[src/rtl/sync_fifo_flags.sv]
// Single-clock FIFO with registered occupancy count and status flags.
// Supports registered-read and first-word-fall-through read modes.
module sync_fifo_flags #(
   parameter int WIDTH      = 8,
   parameter int DEPTH      = 16,
   parameter int PTR_WIDTH  = 4,
   parameter int AFULL_THR  = DEPTH - 2,
   parameter int AEMPTY_THR = 2,
   parameter int FWFT       = 0
) (
   input  logic                 clk_i,
   input  logic                 rst_i,
   input  logic                 wr_en_i,
   input  logic [WIDTH-1:0]     wdata_i,
   output logic                 full_o,
   output logic                 almost_full_o,
   output logic                 wr_error_o,
   input  logic                 rd_en_i,
   output logic [WIDTH-1:0]     rdata_o,
   output logic                 rvalid_o,
   output logic                 empty_o,
   output logic                 almost_empty_o,
   output logic                 rd_error_o,
   output logic [PTR_WIDTH:0]   count_o
);

   localparam logic [PTR_WIDTH:0] FULL_CNT = (PTR_WIDTH+1)'(DEPTH);
   localparam logic [PTR_WIDTH:0] AF_CNT   = (PTR_WIDTH+1)'(AFULL_THR);
   localparam logic [PTR_WIDTH:0] AE_CNT   = (PTR_WIDTH+1)'(AEMPTY_THR);
   localparam logic [PTR_WIDTH:0] ONE      = (PTR_WIDTH+1)'(1);

   logic [WIDTH-1:0]   mem [DEPTH];
   logic [PTR_WIDTH:0] wr_ptr;
   logic [PTR_WIDTH:0] rd_ptr;
   logic [PTR_WIDTH:0] count;
   logic               wr_acc;
   logic               rd_acc;
   logic               unused_wrap;

   // Wrap bits are kept for pointer bookkeeping; flags come from count.
   assign unused_wrap = ^{wr_ptr[PTR_WIDTH], rd_ptr[PTR_WIDTH]};

   assign empty_o        = (count == '0);
   assign full_o         = (count == FULL_CNT);
   assign almost_full_o  = (count >= AF_CNT);
   assign almost_empty_o = (count <= AE_CNT);
   assign count_o        = count;

   assign rd_acc = rd_en_i & ~empty_o;
   assign wr_acc = wr_en_i & (~full_o | rd_acc);

   always_ff @(posedge clk_i) begin
      if (wr_acc)
         mem[wr_ptr[PTR_WIDTH-1:0]] <= wdata_i;
   end

   always_ff @(posedge clk_i or posedge rst_i) begin
      if (rst_i) begin
         wr_ptr     <= '0;
         rd_ptr     <= '0;
         count      <= '0;
         wr_error_o <= 1'b0;
         rd_error_o <= 1'b0;
      end else begin
         wr_error_o <= wr_en_i & ~wr_acc;
         rd_error_o <= rd_en_i & ~rd_acc;
         if (wr_acc)
            wr_ptr <= wr_ptr + ONE;
         if (rd_acc)
            rd_ptr <= rd_ptr + ONE;
         unique case ({wr_acc, rd_acc})
            2'b10:   count <= count + ONE;
            2'b01:   count <= count - ONE;
            default: count <= count;
         endcase
      end
   end

   if (FWFT != 0) begin : g_fwft
      assign rdata_o  = mem[rd_ptr[PTR_WIDTH-1:0]];
      assign rvalid_o = ~empty_o;
   end else begin : g_reg
      logic [WIDTH-1:0] rdata_q;
      logic             rvalid_q;

      always_ff @(posedge clk_i or posedge rst_i) begin
         if (rst_i) begin
            rdata_q  <= '0;
            rvalid_q <= 1'b0;
         end else begin
            rvalid_q <= rd_acc;
            if (rd_acc)
               rdata_q <= mem[rd_ptr[PTR_WIDTH-1:0]];
         end
      end

      assign rdata_o  = rdata_q;
      assign rvalid_o = rvalid_q;
   end

endmodule

[config.mk]
export PLATFORM = asap7
export DESIGN_NAME = sync_fifo_flags
export DESIGN_NICKNAME = d
export VERILOG_FILES = /design/src/rtl/sync_fifo_flags.sv
export SDC_FILE = /design/constraint.sdc
export NUM_CORES = 1
export LEC_CHECK = 0
export BUFFER_PORTS_ARGS = -buffer_cell BUFx2_ASAP7_75t_R
export CORE_MARGIN = 1
export CORE_UTILIZATION = 30
export CORNER = TC
export CTS_CLUSTER_DIAMETER = 30
export CTS_CLUSTER_SIZE = 20
export DETAILED_ROUTE_END_ITERATION = 7
export PLACE_DENSITY = 0.57
export SLEW_MARGIN = 20
export SYNTH_ARGS = -nofsm -noshare
export SYNTH_HDL_FRONTEND = slang
export SYNTH_SLANG_ARGS = --single-unit
[constraint.sdc]
# times in ps, capacitances in fF
create_clock -name clk_i -period 375 [get_ports clk_i]
set_input_delay 18.75 -clock clk_i [delete_from_list [all_inputs] [get_ports clk_i]]
set_output_delay 18.75 -clock clk_i [all_outputs]
set_load 5 [all_outputs]
==> Yosys cells after proc, flatten, opt, wreduce, memory -nomap -nowiden <==
Memory sizes are Yosys's and may differ from the RTL's. A register that Yosys moved wholly into a read port is not among the register bits.
Index checks and enable logic that the tools add are counted.
{ "totals": {"out_inout_bits": 20, "ram_bits": 128, "regBits": 18, "mem_count": 1, "elab_cells": 30} }
{ "op_classes": {"add_sub_neg": 4, "magnitude_cmp": 2, "bitwise": 9, "eq_ne": 3, "n_reduce_logical": 2, "mux": 3} }
{ "memory_table": {"columns": ["memory", "words", "word_bits", "read_ports", "rd_ports_with_merged_regs", "wr", "line_no", "rtl"], "rows": [
  ["mem", 16, 8, 1, 1, 1, "32", "logic [WIDTH-1:0] mem [DEPTH];"]
]} }
{ "ops": {"columns": ["cell", "n"], "rows": [
  ["adder 5 x 1 -> 5 bit, second input constant", 3],
  ["case mux 5 bit (2 select lines)", 1],
  ["== test 5 bit, second input constant", 1],
  [">= comparator 5 x 4 -> 1 bit, second input constant", 1],
  ["<= comparator 5 x 2 -> 1 bit, second input constant", 1],
  ["logical NOT 5 bit", 1],
  ["subtractor 5 x 1 -> 5 bit, second input constant", 1],
  ["AND 1 bit", 4],
  ["inverter 1 bit", 4],
  ["== test 2 x 1 -> 1 bit, second input constant", 1],
  ["== test 2 bit, second input constant", 1],
  ["two-way mux 1 bit", 2],
  ["nonzero test 2 bit", 1],
  ["bitwise OR 1 bit", 1]
]} }

==> Depth between registers and ports, before layout <==
Gate-level depths: netlist (run 1).
{ "logic_depth": {"word_depth": 7, "depth_mapped": 11} }

==> Worst setup path after synthesis (run 1) <==
No wires, ideal clock.
{ "synth_path": {"path_kind": "register to register", "from": "register count[3] (netlist: count_o[3])", "to": "register count[3] (netlist: count_o[3])", "arrival_time_ps": 364.3, "t_required_ps": 347.3, "path_slack_ps": -16.9, "setup_ps": 27.7, "period_less_slack_ps": 391.9, "path_stages_with_launch": 11, "path_cell_list": "DFFASRHQNx1 -> AND5x2 -> OR3x1 -> INVx1 -> FAx1 -> INVx1 -> FAx1 -> INVx1 -> OR4x1 -> OA31x2 -> XNOR2x1"} }
{ "synth_between": {"elab_chain_cells": 7, "elab_cells_between_ends": 13, "cone_classes": "2 x add/sub; 3 x eq/ne; 1 x mux; 5 x bitwise; 2 x reduce/logical"} }
{ "synth_lines": {"columns": ["element", "line_no", "rtl"], "rows": [
  ["start: declaration", "35", "logic [PTR_WIDTH:0] count;"],
  ["start signal: assignment", "72", "2'b10: count <= count + ONE;"],
  ["start signal: assignment", "73", "2'b01: count <= count - ONE;"],
  ["start signal: assignment", "74", "default: count <= count;"],
  ["logical NOT 5 bit *", "43", "assign empty_o = (count == '0);"],
  ["via empty_o", "21", "output logic empty_o,"],
  ["inverter 1 bit *", "49", "assign rd_acc = rd_en_i & ~empty_o;"],
  ["AND 1 bit *", "49", null],
  ["bitwise OR 1 bit", "50", "assign wr_acc = wr_en_i & (~full_o | rd_acc);"],
  ["AND 1 bit", "50", null],
  ["== test 2 x 1 -> 1 bit / == test 2 bit (equally long branches)", "71", "unique case ({wr_acc, rd_acc})"],
  ["case mux 5 bit (2 select lines) / nonzero test 2 bit (equally long branches)", null, null]
]} }
The timed path passes the listed nets; every way through them passes the cells marked *.
A chain may end at the register's enable or synchronous reset.

==> Worst setup path after layout (run 1) <==
{ "layout_path": {"from": "register count[0] (netlist: count_o[0])", "to": "register count[3] (netlist: count_o[3])"} }
{ "layout_between": {"elab_chain_cells": 7, "elab_cells_between_ends": 13, "cone_classes": "2 x add/sub; 3 x eq/ne; 1 x mux; 5 x bitwise; 2 x reduce/logical"} }
{ "layout_lines": {"columns": ["element", "line_no"], "rows": [
  ["logical NOT 5 bit", "43"],
  ["inverter 1 bit", "49"],
  ["AND 1 bit", "49"],
  ["bitwise OR 1 bit", "50"],
  ["AND 1 bit", "50"],
  ["== test 2 x 1 -> 1 bit / == test 2 bit (equally long branches)", "71"],
  ["case mux 5 bit (2 select lines) / nonzero test 2 bit (equally long branches)", null]
]} }
Parallel ways exist; a longest one is shown, timed or not.

==> summary.md, run 1 <==
| Metric | Value |
|---|---|
| Result of the run | completed |
| Routed length per placed instance | approximately 2.4 um |
| Count of vias placed by the detailed router | between 7000 and 8000 |
| Data required, critical path | between 400 and 500 ps |
| Number of global-route vias before repair | about 6500 |
| Number of buffers on the longest clock path | 2 |
| Drc violations | 0 |
| Wire length of the first global-routing pass | 3.681 mm |
| Total power density per cell area | about 24000 mW/mm^2 |
| Top Ports | 32 |
| Final GP Congestion | 0.5537 |
| Share of flip-flops with an asynchronous set or reset after synthesis | between 10% and 20% |
| Worst rel slew slack | around a third |
| Worst min-delay path class | in -> async |
| Worst hold margin | 2.189 ps |
| Final worst clock skew | 5.853 ps |
| Minimum clock period after layout | between 300 and 400 ps |
| Dpl cell area | ~110 um^2 |
| Gate count of the mapped netlist | about 790 |
| Cell with the largest stage delay on the worst path | DFFASRHQNx1 |
| Cell family contributing the most delay on the critical path | simple AND/OR/NAND/NOR gates |
| Die span in y | about 21 um |
| Cell area after technology mapping | 107.7 um^2 |
| Die X-Extent | around 21 um |
| Data arrival time at the worst-slack endpoint | 427 ps |
| RSZ-0062 raised after global routing | no |
| Flop and latch count out of synthesis | ~150 |
| Worst setup path end | count_o[3] |
| Number of core rows | between 60 and 70 |
| Cell area after layout | 120.4 um^2 |
| Sequential fraction of the synthesis area | between 40% and 50% |
| Setup TNS | 0 ps |
| Ratio of cells with drive above 1 in the final layout | approximately 28% |
| Number of CTS-inserted buffers | 17 |
| Flip-flop cell with the highest count after synthesis | DFFHQNx1 |
| Type of element launching the critical path | register |
| Critical register-to-register path endpoint | count_o[3] |
| Total power consumption of the routed design | between 2 and 3 mW |
| Drt total wl | 2.415 mm |
| CTS tree | built |
| M3 wirelength from detailed routing | approximately 1.1 mm |
| Total of buffers placed on input and output ports | 31 |
| Placed wire-length estimate after detailed placement | 1.589 mm |
| Congestion Overflow GR | 0 |
| LEAKAGE | 92.62 nW |
| Largest area contributor in the synthesized netlist | DFFHQNx1 |
| Clock root buffer | BUFx4 |
| Number of hold violations in the final report | 0 |
| Number of cell instances on the worst register-to-register path | 10 |
| Crit-path cells | AND5x2, OR3x1, INVx2, FAx1, INVx1, FAx1, INVx1, OR4x1, OA31x2, XNOR2x1 |
| Final net count | around 870 |
| Endpoint class of the critical path | register |
| Instance count on the critical path | 10 |
| Distinct cell type count after synthesis | 34 |
| Overall Global Routing Usage | under 10% |
| H-tree level count | 4 |
| Layout overhead on the synthesized area | 11.76% |
| Initial core utilization | ~30% |
| Ant. Diodes | 0 |
| M2 layer wirelength in the final routing | around 1.1 mm |
| Finish-stage setup viols | 0 |
| Number of sinks handled by clock tree synthesis | around 150 |
| Start of the worst register-to-register path | count_o[0] |
| Final Max Slew Viols | 0 |
| Final cell count without fillers | ~1000 |
| Critical path's largest stage delay | 62 ps |
| Routed wl M4 | 200 um |
| Buffering stage count on the worst path with inverters included | 3 |
| Slew at the pin closest to its max-slew limit | 218.3 ps |
| Biggest area contributors in the synthesized netlist | DFFHQNx1 (35%), AO21x1 (14%), DFFASRHQNx1 (8.4%) |
| Mean post-synth cell area | around 0.14 um^2 |
| Highest Clock Rate | 2754 MHz |
| DR vias/cell | approximately 7.3 |
| R2r setup slk | ~12 ps |
| Floorplan Core Area | between 300 and 400 um^2 |
| Overall die area | between 400 and 500 um^2 |
| Worst-path clk slew | between 15 and 20 ps |
| Max-cap violation count | 0 |
| Skew-Pair Late Insertion Delay | 86 ps |
| Final period utilization | between 90% and 100% |
| # placed instances | roughly 950 |
| Count of antenna-violating nets left after detailed routing | 0 |
| Proportion of netlist area held by the largest area contributor | roughly 35% |
| Critical path peak fanout | 5 |
| Critical Setup Path Class | reg -> reg |
| Pre-Repair DR Iteration Count | 4 |
| Pin count of the biggest net entering global routing | between 40 and 50 |
| Synth warn | 1 |
| Maximum vdd ir drop | between 5 and 6 mV |
| Iter 0 DRT Violations | between 150 and 200 |
| Crit. Startpoint | count_o[0] |
[flip-flops by register name, indices dropped and copies added, names as in the netlist]
signal      count
mem           128
rdata_o         8
count_o         5
rd_ptr          4
wr_ptr          4
rd_error_o      1
rvalid_o        1
wr_error_o      1
[routing by layer]
metal | global-route usage (%) | up-vias | part of all wire, %
M1 | - | 2815 | -
M2 | 18.02 | 4174 | 46
M3 | 12.21 | 343 | 45
M4 | 1.859 | 25 | 8.3
M5 | 1.155 | 0 | 0.95
M6 | 0 | 0 | 0
M7 | 0 | - | 0
[cell usage after synthesis, types with 2 or more instances]
| master | n |
|---|---|
| BUFx4f | 2 |
| FAx1 | 2 |
| AO21x1 | 170 |
| AND2x2 | 71 |
| INVx1 | 79 |
| DFFASRHQNx1 | 24 |
| AND3x1 | 56 |
| DFFHQNx1 | 128 |
| OAI21x1 | 3 |
| BUFx12f | 2 |
| NAND2x1 | 24 |
| XNOR2x1 | 2 |
| AOI221x1 | 24 |
| AO222x2 | 8 |
| OR3x1 | 4 |
| AOI211x1 | 10 |
| OA21x2 | 18 |
| AO211x2 | 2 |
| BUFx6f | 6 |
| BUFx2 | 47 |
| NOR2x1 | 2 |
| XNOR2x2 | 6 |
| OA211x2 | 10 |
| OR4x1 | 2 |
| BUFx3 | 6 |
| OR2x2 | 10 |
| AOI21x1 | 68 |
[worst register-to-register path, delay by kind of cell (launching register included)]
kind                       cells  stage delay, ps
xor gates and xnor gates       1              13
adders and majority gates      2              67
and+or+nand+nor                3             115
AOI/OAI and AO/OA              1              30
DFF                            1              62
buffers and inverters          3              56
[layout by cell type, fill, tap and decap left out]
| master | instances |
|---|---|
| XNOR2x1 | 2 |
| FAx1 | 2 |
| OA211x2 | 10 |
| BUFx2 | 50 |
| NAND3x1 | 1 |
| INVx4 | 1 |
| OA31x2 | 1 |
| AOI221x1 | 24 |
| TIEHIx1 | 24 |
| INVx1 | 77 |
| AOI211x1 | 10 |
| OR4x1 | 2 |
| INVx6 | 1 |
| OR3x1 | 4 |
| AOI21x1 | 68 |
| BUFx10 | 20 |
| INVx3 | 4 |
| OR2x2 | 10 |
| BUFx3 | 24 |
| NAND2x1 | 24 |
| OA21x2 | 18 |
| AND3x1 | 56 |
| BUFx4f | 2 |
| DFFASRHQNx1 | 24 |
| AND2x2 | 71 |
| AND5x2 | 1 |
| BUFx4 | 1 |
| BUFx6f | 6 |
| BUFx24 | 4 |
| AO211x2 | 2 |
| INVx2 | 2 |
| AND4x1 | 1 |
| AO222x2 | 8 |
| AO21x1 | 170 |
| XNOR2x2 | 6 |
| DFFHQNx1 | 128 |
| OA22x2 | 1 |
| OAI21x1 | 3 |
| NOR2x1 | 2 |
[final cells by class]
| class | count | area (um^2) |
|---|---|---|
| timing repair buffer | 80 | 6.751 |
| clock inverter | 5 | 0.4082 |
| inverter | 80 | 3.572 |
| fill | 1604 | 231.7 |
| tie | 24 | 1.050 |
| tap | 138 | 4.024 |
| clock buffer | 27 | 6.036 |
| sequential | 152 | 46.42 |
| multi-input combinational | 497 | 52.12 |
[where the power goes]
part	switching, mW	total [mW]	internal [mW]
sequential	0.155	1.06	0.902
combinational	0.681	1.28	0.602
clock	0.196	0.540	0.344
total	1.03	2.88	1.85
[logic make-up after synthesis]
kind of cell             Yosys count  synth area share (%)
AND/OR/NAND/NOR                  172                 14.27
buffers and inverters            143                 8.473
adder cells (fa/ha/maj)            2                0.3790
flip-flops                       152                 43.10
XOR/XNOR                           8                 1.218
other                              1               0.04061
AO/OA/AOI/OAI                    315                 32.53
[metrics by stage]
step	utilization, %	setup slack [ps]
6_report	34.19	11.92
3_3_place_gp	31.96	-1.910
4_1_cts	34.13	13.65
2_1_floorplan	-	-7.977
3_5_place_dp	31.96	-10.52
5_1_grt	34.19	0.1989
[how the worst min path moves through the flow]
| stage | cells after the start | startpoint | to |
|---|---|---|---|
| global placement | 2 | rd_en_i | rd_error_o |
| CTS | 3 | wdata_i[5] | mem[5][5] |
| floorplan | 1 | rd_en_i | rd_error_o |
| global route | 3 | wdata_i[0] | mem[5][0] |
| finish | 3 | rst_i | rdata_o[2] |
| detailed placement | 2 | rd_en_i | rd_error_o |
[timing repair]
item / 4_1_cts / 5_1_grt
gates resized for setup: 0 / 0
endpoints found under the setup margin: 1 / 0
endpoints found under the hold margin: 151 / 9
hold buffers: 15 / 3
setup buffers: 1 / 0
Note: power is estimated with default switching activity, not from simulation.
==> inputs of run 2 (changes only) <==
- CORE_UTILIZATION: 30 -> 56
- PLACE_DENSITY: 0.57 -> 0.87
==> summary.md, run 2 (synthesis gave the netlist of run 1 again) <==
| Metric | Value |
|---|---|
| Finish-stage setup viols | 0 (unchanged) |
| Layout overhead on the synthesized area | 9.353% |
| Critical Setup Path Class | reg -> reg |
| Worst slack at placement | 7.985 ps (+18.51 ps) |
| Floorplan Core Area | 190.4 um^2 (-46%) |
| Worst min-delay path class | in -> reg |
| Part of the total power dissipated in combinational logic | 44.8% (+0.3 points) |
| Number of sinks handled by clock tree synthesis | 152 (unchanged) |
| Skew-Pair Late Insertion Delay | 85 ps (about the same) |
| CTS tree | built |
| Top Ports | 32 (unchanged) |
| Type of element launching the critical path | register |
| Congestion Overflow GR | 0 (unchanged) |
| Int Power | 1.796 mW (-2.8%) |
| Switching Share | 35.78% (-0.074 points) |
| Overall die area | 251.8 um^2 (-43%) |
| Max-cap violation count | 0 (unchanged) |
| Dpl cell area | 110.9 um^2 (-1.5%) |
| Total power density per cell area | 23750 mW/mm^2 (-0.77%) |
| Number of inserted filler cells in the final layout | 858 (-47%) |
| # placed instances | 911 (-4.3%) |
| LEAKAGE | 90.13 nW (-2.7%) |
| Number of CTS-inserted buffers | 17 (unchanged) |
| Drt total wl | 2.098 mm (-13%) |
| Result of the run | completed |
| Placed wire-length estimate after detailed placement | 1.377 mm (-13%) |
| Critical path peak fanout | 5 (unchanged) |
| Total setup buffers inserted after CTS | 0 (-1) |
| Ant. Diodes | 0 (unchanged) |
| Data required, critical path | 439 ps (about the same) |
| Final GP Congestion | 0.5652 (+2.1%) |
| Iter 0 DRT Violations | 143 (-21%) |
| Pre-Repair DR Iteration Count | 4 (unchanged) |
| Initial core utilization | 56.59% (+26 points) |
| Most used cells in the layout excluding fill and tap cells | AO21x1 (170), DFFHQNx1 (128), INVx1 (77), AND2x2 (71), AOI21x1 (68) |
| Ratio of cells with drive above 1 in the final layout | 27.45% (-0.64 points) |
| Drc violations | 0 (unchanged) |
| RSZ-0062 raised after global routing | no |
| Endpoint class of the critical path | register |
| Number of core rows | 51 (-26%) |
| Clock root buffer | BUFx4 |
| DR vias/cell | 7.621 (+3.9%) |
| Total of buffers placed on input and output ports | 31 (unchanged) |
| Cell area after layout | 117.8 um^2 (-2.2%) |
| Worst hold margin | 1.141 ps (-1.048 ps) |
| Number of global-route vias before repair | 6432 (-0.74%) |
| Clk network pwr share | 17.3% (-1.4 points) |
| R2r setup slk | 18 ps (+6 ps) |
| Die X-Extent | 15.87 um (-24%) |
| Final period utilization | 95.28% (-1.5 points) |
| Die span in y | 15.87 um (-24%) |
| Worst setup slack after layout | 17.72 ps (+5.792 ps) |
| Routed length per placed instance | 2.190 um (-9.0%) |
| Area taken by multi-input logic gates | 52.14 um^2 (about the same) |
| Final cell count without fillers | 958 (-4.5%) |
| Worst rel slew slack | 31.14% (-0.64 points) |
| Sequential fraction of design power | 37.9% (+1.2 points) |
| Sequential standard cell area | 46.42 um^2 (unchanged) |
| Final Max Slew Viols | 0 (unchanged) |
| Count of antenna-violating nets left after detailed routing | 0 (unchanged) |
| Minimum clock period after layout | 357.3 ps (-5.792 ps) |
| Most common cell after layout, fill and taps aside | AO21x1 |
| Worst-path clk slew | 15 ps (about the same) |
| Number of buffers on the longest clock path | 2 (unchanged) |
| Slew at the pin closest to its max-slew limit | 220.4 ps (+2.049 ps) |
| Overall Global Routing Usage | 10.35% (+3.6 points) |
| Number of hold violations in the final report | 0 (unchanged) |
| Pin count of the biggest net entering global routing | 55 (+28%) |
| Final net count | 858 (-0.92%) |
| Max FFs per register | 128 (unchanged) |
| Setup TNS | 0 ps (unchanged) |
| Count of vias placed by the detailed router | 7301 (-0.76%) |
| Highest Clock Rate | 2799 MHz (+1.6%) |
| Final worst clock skew | 5.324 ps (-0.5291 ps) |
| Wire length of the first global-routing pass | 3.272 mm (-11%) |
| Switch Pwr | 1.001 mW (-3.1%) |
| Maximum vdd ir drop | 7.920 mV (+37%) |
| Data arrival time at the worst-slack endpoint | 421 ps (-6 ps) |
| H-tree level count | 4 (unchanged) |
## run 2: changes by cell type in the layout (fill, tap and decap cells not counted), sizes merged
cell	before	now
BUF	107	100
INV	85	83
## run 2: area by class of cell
type	instances	share of cell area, %
Clock inverter	3	0.1857
Sequential cell	152	39.41
Tap cell	102	2.525
Timing Repair Buffer	72	5.013
Clock buffer	28	4.679
Tie cell	24	0.8912
Inverter	80	3.033
Multi-Input combinational cell	497	44.26
## run 2: timing repair
| action | in CTS | in global routing |
|---|---|---|
| resized for setup | 0 | 1 |
| hold buffers | 15 | 1 |
| hold endpoints to repair | 146 | 3 |
| setup endpoints to repair | 0 | 1 |
## run 2: final timing paths
path,endpoint,cells after the start,from
max in group asynchronous,rdata_o[6],3,rst_i
min in group asynchronous,rd_error_o,3,rst_i
max reg2reg,count_o[3],10,count_o[0]
max,count_o[3],10,count_o[0]
min,mem[10][0],3,wdata_i[0]
min reg2reg,mem[14][3],2,mem[14][3]
## run 2: routing by layer
layer	GRT usage [%]	routed length, um	vias to the layer above
M1	-	-	2797
M2	24.36	736	3986
M3	21.21	1075	464
M4	2.471	244	52
M5	2.419	41	2
M6	0	0	0
M7	0	0	-
## run 2: power groups by stage
stage / combinational (mW) / clock (mW) / sequential (mW)
after floorplan: 1.11 / 0 / 1.06
after global placement: 1.23 / 0 / 1.07
after detailed placement: 1.24 / 0 / 1.07
after CTS: 1.25 / 0.485 / 1.06
after global routing: 1.31 / 0.499 / 1.07
final: 1.25 / 0.484 / 1.06
## run 2: through the flow
stage	util (%)	total power [mW]
2_1_floorplan	-	2.173
3_3_place_gp	58.25	2.299
3_5_place_dp	58.25	2.318
4_1_cts	61.83	2.795
5_1_grt	61.88	2.879
6_report	61.88	2.797
## run 2: critical path, stage by stage, from the launching register on
cell	delay, ps
DFFASRHQNx1	62
AND5x2	50
OR3x2	28
INVx2	16
FAx1	34
INVx1	20
FAx1	32
INVx1	13
OR4x1	37
OA31x2	30
XNOR2x1	13
==> inputs of run 3 (changes only) <==
- CORE_UTILIZATION: 56 -> 62
- PLACE_DENSITY: 0.87 -> 0.91
- clock period: 375 -> 400 ps (I/O delays scaled with it)
==> summary.md, run 3 (synthesis gave the netlist of run 1 again) <==
| Metric | Value |
|---|---|
| Part of the total power dissipated in combinational logic | 45.9% (+1.1 points) |
| Final Max Slew Viols | 0 (unchanged) |
| Iter 0 DRT Violations | 208 (+45%) |
| Critical Setup Path Class | reg -> reg |
| Worst rel slew slack | 34.01% (+2.9 points) |
| Final net count | 860 (+0.23%) |
| Number of inserted filler cells in the final layout | 745 (-13%) |
| Pin count of the biggest net entering global routing | 37 (-33%) |
| Sequential standard cell area | 46.42 um^2 (unchanged) |
| Worst-path clk slew | 16 ps (about the same) |
| Switching Share | 36.92% (+1.1 points) |
| Maximum vdd ir drop | 6.246 mV (-21%) |
| LEAKAGE | 87.80 nW (-2.6%) |
| Die X-Extent | 15.18 um (-4.3%) |
| M3 wirelength from detailed routing | 1.073 mm (-0.19%) |
| Die span in y | 15.18 um (-4.3%) |
| Endpoint class of the critical path | register |
| DR vias/cell | 7.709 (+1.1%) |
| Switch Pwr | 942.0 uW (-5.9%) |
| Area taken by multi-input logic gates | 52.12 um^2 (about the same) |
| Placed wire-length estimate after detailed placement | 1.352 mm (-1.8%) |
| Final period utilization | 96.18% (+0.90 points) |
| Dpl cell area | 110.1 um^2 (-0.70%) |
| RSZ-0062 raised after global routing | no |
| Cell with the largest stage delay on the worst path | DFFASRHQNx1 |
| Congestion Overflow GR | 0 (unchanged) |
| Data required, critical path | 463 ps (+24 ps) |
| Total power consumption of the routed design | 2.551 mW (-8.8%) |
| Number of global-route vias before repair | 6662 (+3.6%) |
| Count of antenna-violating nets left after detailed routing | 0 (unchanged) |
| Max-cap violation count | 0 (unchanged) |
| Minimum clock period after layout | 384.7 ps (+27.43 ps) |
| Type of element launching the critical path | register |
| Crit-path cells | AND5x2, OR3x1, INVx2, FAx1, INVx1, FAx1, INVx1, OR4x1, OA31x2, XNOR2x1 |
| Layout overhead on the synthesized area | 8.243% |
| Number of buffers on the longest clock path | 2 (unchanged) |
| Number of cell instances on the worst register-to-register path | 10 (unchanged) |
| Critical path's largest stage delay | 66 ps (+3 ps) |
| Overall die area | 230.4 um^2 (-8.5%) |
| Clock root buffer | BUFx4 |
| H-tree level count | 4 (unchanged) |
| Final Util | 68.56% (+6.7 points) |
| CTS tree | built |
| Ant. Diodes | 0 (unchanged) |
| Critical register-to-register path endpoint | count_o[3] |
| Int Power | 1.609 mW (-10%) |
| Sequential fraction of design power | 39.0% (+1.1 points) |
| Most common cell after layout, fill and taps aside | AO21x1 |
| Initial core utilization | 63.34% (+6.8 points) |
| Pre-Repair DR Iteration Count | 4 (unchanged) |
| Buffering stage count on the worst path with inverters included | 3 (unchanged) |
| Drt total wl | 2.113 mm (+0.71%) |
| Instance count on the critical path | 10 (unchanged) |
| Most used cells in the layout excluding fill and tap cells | AO21x1 (170), DFFHQNx1 (128), INVx1 (77), AND2x2 (71), AOI21x1 (68) |
| Top Ports | 32 (unchanged) |
| Number of sinks handled by clock tree synthesis | 152 (unchanged) |
| Drc violations | 0 (unchanged) |
| Routed length per placed instance | 2.215 um (+1.1%) |
| Worst setup path end | count_o[3] |
| Max FFs per register | 128 (unchanged) |
| R2r setup slk | 15 ps (-2 ps) |
| Total power density per cell area | 21880 mW/mm^2 (-7.9%) |
| Total of buffers placed on input and output ports | 31 (unchanged) |
| Result of the run | completed |
| Count of vias placed by the detailed router | 7354 (+0.73%) |
| Skew-Pair Late Insertion Delay | 86 ps (about the same) |
| Number of hold violations in the final report | 0 (unchanged) |
| Number of CTS-inserted buffers | 17 (unchanged) |
| Final GP Congestion | 0.5684 (+0.57%) |
| Wire length of the first global-routing pass | 3.320 mm (+1.5%) |
| Crit. Startpoint | count_o[1] |
| Slew at the pin closest to its max-slew limit | 211.2 ps (-9.197 ps) |
| Cell family contributing the most delay on the critical path | simple AND/OR/NAND/NOR gates |
| Start of the worst register-to-register path | count_o[1] |
| Floorplan Core Area | 170.1 um^2 (-11%) |
| Cell area after layout | 116.6 um^2 (-1.0%) |
| Highest Clock Rate | 2599 MHz (-7.1%) |
| Number of core rows | 48 (-5.9%) |
| Routed wl M4 | 279 um (+14%) |
| Finish-stage setup viols | 0 (unchanged) |
| Worst min-delay path class | in -> async |
| Final worst clock skew | 5.855 ps (+0.5308 ps) |
| Setup TNS | 0 ps (unchanged) |
| Ratio of cells with drive above 1 in the final layout | 27.51% (+0.053 points) |
| Overall Global Routing Usage | 11.42% (+1.1 points) |
| Clk network pwr share | 15.1% (-2.2 points) |
| Critical path peak fanout | 5 (unchanged) |
| Data arrival time at the worst-slack endpoint | 448 ps (+27 ps) |
| M2 layer wirelength in the final routing | 700 um (-4.9%) |
-- run 3: cell types whose count changed in the layout (fill, tap and decap cells not counted), sizes merged --
cell / change
BUF: -2
INV: +4
-- run 3: what timing repair did --
action | CTS | global route
hold buffers | 20 | 2
hold endpoints to repair | 154 | 2
endpoints found under the setup margin | 0 | 1
setup buffers | 0 | 2
gates resized for setup | 0 | 1
-- run 3: final cells by class --
cell class | count | area share, %
multi-input combinational | 497 | 44.70
sequential | 152 | 39.82
timing repair buffer | 74 | 5.089
clock buffer | 24 | 3.589
inverter | 80 | 3.064
tap | 96 | 2.401
tie | 24 | 0.9003
clock inverter | 7 | 0.4377
-- run 3: power by group through the flow --
| stage | Combinational [mW] | Sequential, mW | Clock, mW |
|---|---|---|---|
| 6_report | 1.17 | 0.995 | 0.384 |
| 5_1_grt | 1.22 | 1.01 | 0.398 |
| 3_5_place_dp | 1.15 | 1.01 | 0 |
| 4_1_cts | 1.16 | 0.996 | 0.384 |
| 2_1_floorplan | 1.04 | 0.994 | 0 |
| 3_3_place_gp | 1.14 | 1.01 | 0 |
-- run 3: per-layer routing --
metal | part of all wire (%) | up-vias | track usage [%]
M1 | - | 2800 | -
M2 | 33 | 3935 | 25.79
M3 | 51 | 557 | 22.95
M4 | 13 | 62 | 3.088
M5 | 2.8 | 0 | 3.896
M6 | 0 | 0 | 0
M7 | 0 | - | 0
-- run 3: worst min path at each step --
stage | to | slack (ps) | cells past startpoint
after floorplan | rd_error_o | 27 | 1
after global placement | rd_error_o | 50 | 2
after detailed placement | rd_error_o | 50 | 2
after CTS | mem[5][6] | 0.7 | 3
after global routing | mem[5][2] | 0.7 | 3
final | rdata_o[2] | 3 | 3
-- run 3: worst register-to-register path, stage by stage, from the launching register on --
cell and delay (ps):
DFFASRHQNx1 66, AND5x2 49, OR3x1 37, INVx2 22, FAx1 38, INVx1 22
FAx1 34, INVx1 15, OR4x1 38, OA31x2 30, XNOR2x1 13
-- run 3: stage by stage --
stage,worst slack (ps),hold WS (ps),cells
after floorplan,8.070,26.81,816
after global placement,20.63,49.51,899
after detailed placement,1.433,49.87,899
after CTS,2.417,0.7232,950
after global routing,3.031,0.6762,954
final,15.28,3.394,954
